==> config.mk <==
export PLATFORM = ihp-sg13g2
export DESIGN_NAME = clk_div_switch
export DESIGN_NICKNAME = d
export VERILOG_FILES = /design/src/rtl/clk_div_switch.sv
export SDC_FILE = /design/constraint.sdc
export NUM_CORES = 1
export LEC_CHECK = 0
export ABC_AREA = 1
export BUFFER_PORTS_ARGS = -buffer_cell sg13g2_buf_2
export CORE_AREA = 18 18 120 123
export CTS_BUF_LIST = sg13g2_buf_4 sg13g2_buf_8 sg13g2_buf_16
export CTS_CLUSTER_SIZE = 8
export DETAILED_ROUTE_END_ITERATION = 10
export DIE_AREA = 0 0 138 141
export PLACE_DENSITY = 0.63
export SYNTH_ARGS = -nofsm -noshare
export SYNTH_HDL_FRONTEND = slang
export SYNTH_SLANG_ARGS = --single-unit
==> constraint.sdc <==
create_clock -name i_clk -period 2 [get_ports i_clk]
set_input_delay 0.2 -clock i_clk [delete_from_list [all_inputs] [get_ports i_clk]]
set_output_delay 0.2 -clock i_clk [all_outputs]
set_load 0.01 [all_outputs]
==> src/rtl/clk_div_switch.sv <==
// Glitch-free divided clock with run-time ratio switching.
// A ratio change takes effect after the current period ends plus GAP i_clk cycles of low time.
// Requests are accepted only while o_busy=0. Requests made while busy are dropped, not queued.
//
// Ports:
//   i_clk, i_rstn      source clock, async active-low reset
//   i_div, i_req       requested ratio, sampled on the i_req edge while idle
//   o_ack, o_busy      load pulse / change in progress
//   o_div_cur          ratio in effect (1 reads back as 2)
//   o_clk, o_clk_en    divided clock (flop output), strobe on each high-phase start
module clk_div_switch #(
  parameter int DIV_W   = 8,
  parameter int GAP     = 2,
  parameter int RST_DIV = 0
) (
  input  logic             i_clk,
  input  logic             i_rstn,
  input  logic [DIV_W-1:0] i_div,
  input  logic             i_req,
  output logic             o_ack,
  output logic             o_busy,
  output logic [DIV_W-1:0] o_div_cur,
  output logic             o_clk,
  output logic             o_clk_en
);

  typedef enum logic [1:0] {S_OFF, S_RUN, S_DRAIN, S_GAP} state_t;

  localparam int GW     = (GAP > 0) ? $clog2(GAP + 1) : 1;
  localparam int GAP_M1 = (GAP > 0) ? GAP - 1 : 0;
  localparam logic [DIV_W-1:0] RST_CLAMP = (RST_DIV == 1) ? DIV_W'(2) : DIV_W'(RST_DIV);
  localparam state_t RST_STATE = (RST_DIV != 0) ? S_RUN : S_OFF;

  function automatic logic [DIV_W-1:0] clamp_div(input logic [DIV_W-1:0] d);
    return (d == DIV_W'(1)) ? DIV_W'(2) : d;
  endfunction

  state_t           state, state_nxt;
  logic [DIV_W-1:0] cnt, cnt_nxt, cnt_run;
  logic [GW-1:0]    gcnt, gcnt_nxt;
  logic [DIV_W-1:0] pend;
  logic [DIV_W:0]   half;
  logic             run_start;
  logic             wrap, run_hi;
  logic             cap, load;
  logic             clk_nxt, en_nxt, ack_nxt;

  // High phase length: ceil(N/2), one bit wider so N=2^DIV_W-1 does not overflow.
  assign half = ({1'b0, o_div_cur} + (DIV_W + 1)'(1)) >> 1;
  assign wrap = (cnt == o_div_cur - DIV_W'(1));
  // Out of reset o_clk is low with cnt=0, so the first edge starts a full
  // period at cnt=0 instead of advancing to cnt=1 (which would shorten it).
  assign cnt_run = (run_start || wrap) ? '0 : cnt + DIV_W'(1);
  assign run_hi  = ({1'b0, cnt_run} < half);

  // State register
  always_ff @(posedge i_clk or negedge i_rstn) begin
    if (!i_rstn) state <= RST_STATE;
    else         state <= state_nxt;
  end

  // Next-state and counter logic
  always_comb begin
    state_nxt = state;
    cnt_nxt   = cnt;
    gcnt_nxt  = gcnt;
    cap       = 1'b0;
    load      = 1'b0;
    unique case (state)
      S_OFF: begin
        if (i_req) begin
          cap       = 1'b1;
          state_nxt = S_GAP;
          gcnt_nxt  = GW'(GAP);
        end
      end
      S_RUN: begin
        cnt_nxt = cnt_run;
        if (i_req) begin
          cap       = 1'b1;
          state_nxt = S_DRAIN;
        end
      end
      S_DRAIN: begin
        cnt_nxt = cnt_run;
        if (wrap) begin
          if (GAP == 0) begin
            load = 1'b1;
          end else begin
            state_nxt = S_GAP;
            gcnt_nxt  = GW'(GAP_M1);
          end
        end
      end
      S_GAP: begin
        if (gcnt == '0) load = 1'b1;
        else            gcnt_nxt = gcnt - GW'(1);
      end
    endcase
    if (load) begin
      cnt_nxt   = '0;
      state_nxt = (pend != '0) ? S_RUN : S_OFF;
    end
  end

  // Output logic: next values of the registered outputs
  always_comb begin
    clk_nxt = 1'b0;
    en_nxt  = 1'b0;
    ack_nxt = 1'b0;
    if (load) begin
      ack_nxt = 1'b1;
      clk_nxt = (pend != '0);
      en_nxt  = (pend != '0);
    end else if (state_nxt == S_RUN || state_nxt == S_DRAIN) begin
      clk_nxt = run_hi;
      en_nxt  = (cnt_run == '0);
    end
  end

  // Datapath and output registers
  always_ff @(posedge i_clk or negedge i_rstn) begin
    if (!i_rstn) begin
      cnt       <= '0;
      gcnt      <= '0;
      pend      <= '0;
      run_start <= 1'b1;
      o_div_cur <= RST_CLAMP;
      o_busy    <= 1'b0;
      o_ack     <= 1'b0;
      o_clk     <= 1'b0;
      o_clk_en  <= 1'b0;
    end else begin
      cnt       <= cnt_nxt;
      gcnt      <= gcnt_nxt;
      run_start <= 1'b0;
      o_ack     <= ack_nxt;
      o_clk     <= clk_nxt;
      o_clk_en  <= en_nxt;
      if (cap) begin
        pend   <= clamp_div(i_div);
        o_busy <= 1'b1;
      end
      if (load) begin
        o_div_cur <= pend;
        o_busy    <= 1'b0;
      end
    end
  end

endmodule
==> reports/qor.yml, run 1 <==
insertion_delay_ps: 230
crit_fanout: 6
yosysWarnings: 1
hold_path_depth: 3
multiInputGateArea_um2: 1600
drv_fanout: 0
maxSlewHeadroom: 0.883
syn-num-nets: 271
synthCells: 260
crit_required_ps: 2110
ys_seq_elements: 33
setup_viol: 0
postPlaceCellArea_um2: 3760
core-area_um2: 10400
cts_buffer_depth: 2
run_status: "finished clean"
reg2reg_depth: 19
synthesis.area_um2: 3510
finalCritPeriodShare: 0.877
regArea_um2: 1620
cts_tree: "done"
n_fill_cell: 702
grt_max_degree: 9
skew_ps: 5.17
maxCapViolations: 0
cts_root_buf: "buf_4"
final_layout_size_suffix_gt1_frac: 0.144
metal3_length_um: 2580
route.detailed.drc: 0
layout_min_cycle_time_ps: 1750
place_ws_ps: 249
drt_pass1_iterations: 4
grt_pass1_wl_um: 9780
arrival_ps: 1860
tightest_slew_ps: 294
globalRouteOverflowTotal: 0
grt_setup_unrepaired: "no"
drt-metal2-wl_um: 3440
yosysSeqAreaShare: 0.460
nNetsFinal: 311
dieArea_um2: 19500
fin_hold_ws_ps: 142
ys_types: 27
hp-class: "in -> reg"
first_global_vias: 1656
p_total_mw: 2.67
vias: 1644
num_tap_cells: 0
io_pins: 23
num_antenna_cells: 0
drv_slew: 0
start_util: 0.338
end_kind: "register"
die_w_um: 138
via_per_inst: 5.39
fmax_mhz: 570
routabilityCongestion: 0.492
numClockSinks: 33
wl_per_cell_um: 20.0
p_leak_nw: 412
syn_to_final_growth_pct: 12.0
die_h_um: 141
drt_iter0_drc: 91
powerDensity_nw_per_um2: 679
num_rows: 27
place_hpwl_um: 4820
hold_viol_final: 0
finalSetupTns_ps: 0
cts_buffers: 9
dr_wl_metal4_um: 75
syn_avg_cell_area_um2: 13.5
clk_pin_slew_ps: 40
finalWorstSetupSlack_ps: 245
port_buffers: 22
startpoint_type: "register"
ir_drop_uv: 4920
critical_path_class: "reg -> reg"
antenna_found_initial: 0
highest_layer: "Metal4"
grt_usage: 0.0463
htree_levels: 3
wl_um: 6090
ant_nets: 0
final_area_um2: 3940
synthesized netlist by cell type:
cell / n / share of area
a21oi_2: 2 / 0.0083
xor2_1: 2 / 0.0083
tiehi: 1 / 0.0021
nor3_2: 1 / 0.0046
nor2b_2: 1 / 0.0036
nor3_1: 6 / 0.015
xnor2_1: 16 / 0.066
and3_1: 1 / 0.0036
a21o_1: 1 / 0.0036
nand2b_1: 1 / 0.0026
nor2b_1: 3 / 0.0077
buf_1: 3 / 0.0062
a22oi_1: 3 / 0.0093
nand4_1: 3 / 0.0093
a21oi_1: 5 / 0.013
dfrbpq_1: 33 / 0.46
nor2_2: 3 / 0.0093
inv_1: 47 / 0.073
or2_1: 1 / 0.0026
nor4_1: 2 / 0.0062
nand3_1: 5 / 0.013
nor2_1: 25 / 0.052
nand2_1: 58 / 0.12
nand2_2: 2 / 0.0062
nand3b_1: 5 / 0.018
inv_2: 2 / 0.0041
o21ai_1: 28 / 0.072
where the power goes:
group	switching [mW]	total [mW]	internal (mW)
logic	0.576	0.969	0.393
registers	0.115	1.36	1.24
clock network	0.169	0.345	0.175
final timing paths:
path / slack [ps] / start / endpoint
setup / recovery: 250 / o_div_cur[0] / o_clk
setup reg to reg: 250 / o_div_cur[0] / o_clk
hold reg to reg: 290 / pend[0] / o_div_cur[0]
min in group asynchronous: 230 / i_rstn / pend[1]
hold / removal: 140 / i_div[5] / pend[5]
max in group asynchronous: 1300 / i_rstn / cnt[4]
per-stage QoR:
step	cells	util
5_1_grt	305	0.379
2_1_floorplan	260	-
3_5_place_dp	288	0.362
3_3_place_gp	288	0.362
6_report	305	0.379
4_1_cts	304	0.378
logic make-up (layout without fill, tap and decap cells):
family | after synthesis | in the layout | synth area share
buffers and inverters | 52 | 97 | 0.0832
other | 1 | 1 | 0.00207
flip-flops | 33 | 33 | 0.460
AND/OR/NAND/NOR | 117 | 117 | 0.274
AO/OA/AOI/OAI | 39 | 39 | 0.106
XOR/XNOR | 18 | 18 | 0.0744
state kept, by name, summed over array words and instances (netlist names):
register / count
run_start: 1
o_div_cur: 8
o_clk_en: 1
o_busy: 1
o_clk: 1
pend: 8
o_ack: 1
gcnt: 2
cnt: 8
state: 2
cell usage in the layout, fill, tap and decap left out:
master / instances
buf_2: 24
xor2_1: 2
and3_1: 1
nand2_1: 58
nand4_1: 3
a22oi_1: 3
nand3b_1: 5
nor2b_1: 3
nor2_1: 25
inv_1: 54
xnor2_1: 16
tiehi: 1
inv_2: 2
o21ai_1: 28
nor3_1: 6
nor3_2: 1
dfrbpq_1: 33
nor2b_2: 1
or2_1: 1
nor4_1: 2
buf_4: 9
a21oi_2: 2
buf_1: 8
nand3_1: 5
nor2_2: 3
nand2b_1: 1
a21o_1: 1
nand2_2: 2
a21oi_1: 5
layout make-up:
cell class / count / area share
Clock inverter: 7 / 0.00968
Multi-Input combinational cell: 174 / 0.406
Sequential cell: 33 / 0.411
Timing Repair Buffer: 32 / 0.0701
Tie cell: 1 / 0.00184
Inverter: 49 / 0.0687
Clock buffer: 9 / 0.0332
per-layer routing:
layer   GRT usage  up-vias
Metal5          0        -
Metal4          0        0
Metal3     0.0730       17
Metal2      0.119      702
Metal1          -      925
critical path, stage by stage, from the launching register on:
cell	delay [ps]
dfrbpq_1	230
nor2_2	130
nand4_1	120
buf_2	120
xnor2_1	100
xnor2_1	110
nand2_1	80
nor2_2	120
nor2_2	90
nand2_1	60
nor2_1	40
a21oi_1	70
nand2_1	70
nand2_1	40
nand2_1	50
nand2_1	30
nand2_1	50
nand2_1	40
nand2_1	50
nand2_1	30
timing repair:
action / CTS / global route
gates resized for setup: 0 / 0
setup buffers: 0 / 1
hold buffers: 0 / 0
endpoints found under the setup margin: 0 / 1
Power figures use the tool's default switching activity.
==> run 2: changes to the inputs <==
SETUP_SLACK_MARGIN = 0.5   (was not set)
==> reports/qor.yml, run 2 (same netlist as run 1, synthesis figures left out) <==
run_status: "finished clean"  # unchanged
dr_wl_metal4_um: 68  # was 75 um
startpoint: "o_div_cur[0]"  # unchanged
crit_buf_inv: 5  # was 1
setup_viol: 0  # unchanged
layout_min_cycle_time_ps: 1680  # was 1750 ps
path_cells: "nor2_2 > nand4_1 > buf_2 > xnor2_1 > xnor2_1 > nand2_1 > nor2_2 > buf_1 > inv_2 > nand3b_1 > nand3_1 > buf_1 > buf_2 > nor3_2 > nor2_1 > nor2_1"  # was nor2_2 > nand4_1 > buf_2 > xnor2_1 > xnor2_1 > nand2_1 > nor2_2 > nor2_2 > nand2_1 > nor2_1 > a21oi_1 > nand2_1 > nand2_1 > nand2_1 > nand2_1 > nand2_1 > nand2_1 > nand2_1 > nand2_1
num_antenna_cells: 0  # unchanged
p_leak_nw: 405  # was 412 nW
cp_top_family: "simple AND/OR/NAND/NOR gates"  # unchanged
dieArea_um2: 19500  # unchanged
hp-class: "in -> reg"  # unchanged
fin_hold_ws_ps: 144  # was 142 ps
cts_root_buf: "buf_4"  # unchanged
num_rows: 27  # unchanged
cp_slowest_stage_delay_ps: 210  # was 230 ps
clk_pin_slew_ps: 40  # about the same
largestRegisters: "cnt x8, o_div_cur x8, pend x8"  # unchanged
powerDensity_nw_per_um2: 675  # was 679 nW/um^2
maxSlewHeadroom: 0.882  # was 0.883
die_h_um: 141  # unchanged
drt_pass1_iterations: 4  # unchanged
crit_fanout: 6  # unchanged
final_layout_size_suffix_gt1_frac: 0.194  # was 0.144
wl_um: 6020  # was 6090 um
grt_max_degree: 9  # unchanged
maxCapViolations: 0  # unchanged
critical_path_class: "reg -> reg"  # unchanged
start_util: 0.338  # unchanged
drt_iter0_drc: 81  # was 91
numClockSinks: 33  # unchanged
nNetsFinal: 325  # was 311
utilization: 0.394  # was 0.379
metal3_length_um: 2680  # was 2580 um
dp_cells: 288  # unchanged
antenna_found_initial: 0  # unchanged
die_w_um: 138  # unchanged
ir_drop_uv: 7280  # was 4920 uV
drv_slew: 0  # unchanged
via_per_inst: 5.27  # was 5.39
min_from: "i_div[6]"  # was i_div[5]
startpoint_type: "register"  # unchanged
tightest_slew_ps: 296  # was 294 ps
place_hpwl_um: 4710  # was 4820 um
grt_setup_unrepaired: "yes"  # was no
hold_viol_final: 0  # unchanged
finalCritPeriodShare: 0.841  # was 0.877
insertion_delay_ps: 220  # was 230 ps
grt_pass1_wl_um: 9960  # was 9780 um
wl_per_cell_um: 18.9  # was 20.0 um
end_kind: "register"  # unchanged
port_buffers: 22  # unchanged
syn_to_final_growth_pct: 16.6  # was 12.0%
r2r_start: "o_div_cur[0]"  # unchanged
routabilityCongestion: 0.501  # was 0.492
grt_usage: 0.0458  # was 0.0463
num_tap_cells: 0  # unchanged
fmax_mhz: 595  # was 570 MHz
ant_nets: 0  # unchanged
first_global_vias: 1738  # was 1656
vias: 1682  # was 1644
core-area_um2: 10400  # unchanged
io_pins: 23  # unchanged
cts_buffer_depth: 2  # unchanged
finalSetupTns_ps: 0  # unchanged
route.detailed.drc: 0  # unchanged
htree_levels: 3  # unchanged
layout_common_cells: "nand2_1 (52), inv_1 (52), dfrbpq_1 (30)"  # was nand2_1 (58), inv_1 (54), dfrbpq_1 (33)
globalRouteOverflowTotal: 0  # unchanged
drt-metal2-wl_um: 3280  # was 3440 um
p_total_mw: 2.76  # was 2.67 mW
arrival_ps: 1780  # was 1860 ps
cpMaxStageDelayCell: "dfrbpq_2"  # was dfrbpq_1
crit_required_ps: 2100  # was 2110 ps
cts_tree: "done"  # unchanged
instances_no_fill: 319  # was 305
cts_buffers: 9  # unchanged
drv_fanout: 0  # unchanged
skew_ps: 6.59  # was 5.17 ps
[run 2: per-layer routing]
| layer | GRT usage | part of all wire |
|---|---|---|
| Metal2 | 0.112 | 0.54 |
| Metal3 | 0.0763 | 0.44 |
| Metal4 | 0 | 0.011 |
| Metal5 | 0 | 0 |
[run 2: path summary, 6_finish.rpt]
path | endpoint | cells past startpoint | slack (ps)
worst min register to register | o_div_cur[3] | 2 | 280
worst min-delay path | pend[6] | 3 | 140
max in group asynchronous | cnt[4] | 3 | 1330
worst max register to register | gcnt[1] | 16 | 320
min in group asynchronous | o_div_cur[3] | 1 | 210
worst max-delay path | gcnt[1] | 16 | 320
[run 2: per-stage QoR]
stage | instance area, um^2 | setup WS, ps
2_1_floorplan | 3520 | 459
3_3_place_gp | 3760 | 324
3_5_place_dp | 3760 | 277
4_1_cts | 4010 | 354
5_1_grt | 4100 | 181
6_report | 4100 | 318
[run 2: worst register-to-register path, stage delays in order, from the launching register on]
cell and delay (ps):
dfrbpq_2 210, nor2_2 110, nand4_1 120, buf_2 110
xnor2_1 90, xnor2_1 110, nand2_1 70, nor2_2 120
buf_1 100, inv_2 20, nand3b_1 40, nand3_1 100
buf_1 90, buf_2 80, nor3_2 70, nor2_1 50
nor2_1 60
[run 2: final cells by class]
cell class / count / area (um^2)
Tie cell: 1 / 7.26
Timing Repair Buffer: 46 / 383
Clock buffer: 9 / 131
Sequential cell: 33 / 1620
Inverter: 49 / 278
Fill cell: 688 / 6290
Clock inverter: 7 / 38.1
Multi-Input combinational cell: 174 / 1640
[run 2: power by group]
part | switching (mW) | internal (mW)
Sequential | 0.115 | 1.25
Clock | 0.169 | 0.175
Combinational | 0.607 | 0.449
Total | 0.891 | 1.87
[run 2: repair_timing]
action / 4_1_cts / 5_1_grt
cloned: 0 / 0
gates resized for setup: 3 / 13
hold buffers: 0 / 0
pin swaps: 4 / 9
setup buffers: 9 / 6
setup endpoints to repair: 5 / 8
==> run 3: changes to the inputs <==
ABC_AREA = 0   (was 1)
CORE_AREA = 18 18 127 130   (was 18 18 120 123)
DIE_AREA = 0 0 145 148   (was 0 0 138 141)
clock period = 1.66 ns   (was 2 ns; I/O delays follow)
==> reports/qor.yml, run 3 <==
crit_required_ps: 1770  # was 2100 ps
skew_ps: 5.39  # was 6.59 ps
nNetsFinal: 336  # was 325
powerDensity_nw_per_um2: 747  # was 675 nW/um^2
maxCapViolations: 0  # unchanged
crit_fanout: 6  # unchanged
routabilityCongestion: 0.488  # was 0.501
start_util: 0.343  # was 0.338
grt_setup_unrepaired: "yes"  # unchanged
ir_drop_uv: 5470  # was 7280 uV
fmax_mhz: 663  # was 595 MHz
run_status: "finished clean"  # unchanged
maxSlewHeadroom: 0.847  # was 0.882
use_metal4: 0  # unchanged
synth.area.top_cells: "dfrbpq_1 (40%), o21ai_1 (6.7%), mux2_1 (5.8%)"  # was dfrbpq_1 (46%), nand2_1 (12%), inv_1 (7.3%)
io_pins: 23  # unchanged
hold_viol_final: 0  # unchanged
yosysTopAreaCellShare: 0.396  # was 0.460
layout_min_cycle_time_ps: 1510  # was 1680 ps
synth-compound-area-share: 0.158  # was 0.106
ys_types: 33  # was 27
synth.mux.area_fraction: 0.0578  # was 0
cts_buffers: 9  # unchanged
setup_viol: 0  # unchanged
p_total_mw: 3.44  # was 2.76 mW
grtUsagemetal3: 0.0747  # was 0.0763
final_layout_size_suffix_gt1_frac: 0.191  # was 0.194
cts_tree: "done"  # unchanged
grt_usage: 0.0496  # was 0.0458
finalWorstSetupSlack_ps: 152  # was 318 ps
htree_levels: 3  # unchanged
final_common_cell: "buf_1"
synth_commonest_cells: "dfrbpq_1 (33), o21ai_1 (30), nand2_1 (24)"  # was nand2_1 (58), inv_1 (47), dfrbpq_1 (33)
n_fill_cell: 781  # was 688
largestRegisters: "cnt x8, o_div_cur x8, pend x8"  # unchanged
drt_pass1_iterations: 4  # unchanged
globalRouteOverflowTotal: 0  # unchanged
end_kind: "register"  # unchanged
ys.flop_type: "dfrbpq_1"  # unchanged
synth_comb_area_leader: "simple AND/OR/NAND/NOR gates"  # unchanged
route.detailed.drc: 0  # unchanged
place_hpwl_um: 5560  # was 4710 um
cts_buffer_depth: 2  # unchanged
core-area_um2: 11900  # was 10400 um^2
num_rows: 29  # was 27
wl_um: 7520  # was 6020 um
grt_max_degree: 9  # unchanged
hold_path_depth: 3  # unchanged
layout_common_cells: "buf_1 (32), o21ai_1 (30), buf_2 (28)"  # was nand2_1 (52), inv_1 (52), dfrbpq_1 (30)
drv_fanout: 0  # unchanged
gr-usage-metal2: 0.132  # was 0.112
grt.busiest_layer: "Metal2"  # unchanged
drv_slew: 0  # unchanged
arrival_ps: 1620  # was 1780 ps
numClockSinks: 33  # unchanged
place_ws_ps: 116  # was 277 ps
finalCritPeriodShare: 0.909  # was 0.841
finalSetupTns_ps: 0  # unchanged
r2r-end: "cnt[6]"  # was gcnt[1]
insertion_delay_ps: 230  # was 220 ps
wl_per_cell_um: 22.8  # was 18.9 um
regArea_um2: 1630  # was 1620 um^2
reg2reg_depth: 10  # was 16
yosysTopAreaCell: "dfrbpq_1"  # unchanged
num_tap_cells: 0  # unchanged
cts-hold-fix-buffers: 0  # unchanged
hp-class: "in -> reg"  # unchanged
p_leak_nw: 470  # was 405 nW
hold_end: "pend[1]"  # was pend[6]
syn_avg_cell_area_um2: 15.2  # was 13.5 um^2
synth_xor_area_frac: 0.0534  # was 0.0744
grt_pass1_wl_um: 12100  # was 9960 um
dieArea_um2: 21500  # was 19500 um^2
synth_most_common_cell: "dfrbpq_1"  # was nand2_1
antenna_found_initial: 0  # unchanged
die_h_um: 148  # was 141 um
via_per_inst: 6.24  # was 5.27
synthCells: 268  # was 260
ant_nets: 0  # unchanged
synth_simple_gate_area_frac: 0.242  # was 0.274
drt_iter0_drc: 143  # was 81
startpoint_type: "register"  # unchanged
num_antenna_cells: 0  # unchanged
r2r_slack_ps: 150  # was 320 ps
cts_root_buf: "buf_4"  # unchanged
synthesis.area_um2: 4080  # was 3510 um^2
ys_seq_elements: 33  # unchanged
r2r_start: "o_div_cur[2]"  # was o_div_cur[0]
vias: 2058  # was 1682
syn-num-nets: 279  # was 271
min_from: "i_div[1]"  # was i_div[6]
port_buffers: 22  # unchanged
first_global_vias: 2025  # was 1738
tightest_slew_ps: 384  # was 296 ps
die_w_um: 145  # was 138 um
yosysWarnings: 1  # unchanged
syn_to_final_growth_pct: 12.8  # was 16.6%
critical_path_class: "reg -> reg"  # unchanged
yosysSeqAreaShare: 0.396  # was 0.460
clk_pin_slew_ps: 40  # about the same
multiInputGateArea_um2: 2150  # was 1640 um^2
-- run 3: changes by cell type after synthesis, sizes merged, moves of 5 or more --
cell    previous run  this run
a21o               1         8
nand3b             5         0
mux2               0        13
nand2b             1         6
nand2             60        26
nor2              28        16
nor3               7        13
a221oi             0         8
nor4               2        11
inv               49        20
xnor2             16        11
buf                3        18
and2               0         8
-- run 3: routing by layer --
| metal | vias to the layer above | part of all wire | wire (um) |
|---|---|---|---|
| Metal1 | 1083 | - | - |
| Metal2 | 940 | 0.55 | 4140 |
| Metal3 | 35 | 0.43 | 3200 |
| Metal4 | 0 | 0.024 | 178 |
| Metal5 | - | 0 | 0 |
-- run 3: layout make-up --
| class | instances | area share |
|---|---|---|
| clock buffers | 9 | 0.0284 |
| clock inverters | 7 | 0.00828 |
| inverters | 20 | 0.0236 |
| multi-input cells | 196 | 0.466 |
| repair buffers | 64 | 0.118 |
| flip-flops and latches | 33 | 0.354 |
| tie cells | 1 | 0.00158 |
-- run 3: logic make-up after synthesis --
kind of cell    count (synthesis)
simple gates                  106
compound gates                 62
buf+inv                        38
flops                          33
xor+xnor                       15
mux                            13
other cells                     1
-- run 3: critical path, stage by stage, from the launching register on --
cell,delay [ps]
dfrbpq_2,210
nor4_2,180
buf_2,120
nand2_2,60
nand4_1,50
nand4_1,180
nand2_2,60
nand3_1,150
buf_2,150
o21ai_1,110
a21o_1,120
-- run 3: stage by stage --
stage                     instance area, um^2  utilization  hold WS (ps)  std cells
final                                    4600        0.387           108        330
after detailed placement                 4270        0.359           288        304
after CTS                                4520        0.380          95.0        328
after floorplan                          4130            -           263        268
after global routing                     4600        0.387          82.1        330
after global placement                   4270        0.359           279        304
-- run 3: worst max path at each step --
stage                       from  endpoint  slack (ps)  cells after the start
floorplan           o_div_cur[2]    cnt[5]         200                     11
global placement    o_div_cur[1]     o_clk         120                      9
detailed placement  o_div_cur[1]     o_clk         120                      9
CTS                 o_div_cur[2]    cnt[2]         190                     10
global route        o_div_cur[0]    cnt[5]          70                     10
finish              o_div_cur[2]    cnt[6]         150                     10
-- run 3: what timing repair did --
item                       4_1_cts  5_1_grt
setup buffers                    8        2
pin swaps                       11       16
setup endpoints to repair       19       15
resized for setup               13       10
cloned                           0        0
-- run 3: where the power goes --
part / switching, mW / internal [mW]
Sequential: 0.173 / 1.50
Clock: 0.207 / 0.211
Combinational: 0.727 / 0.619
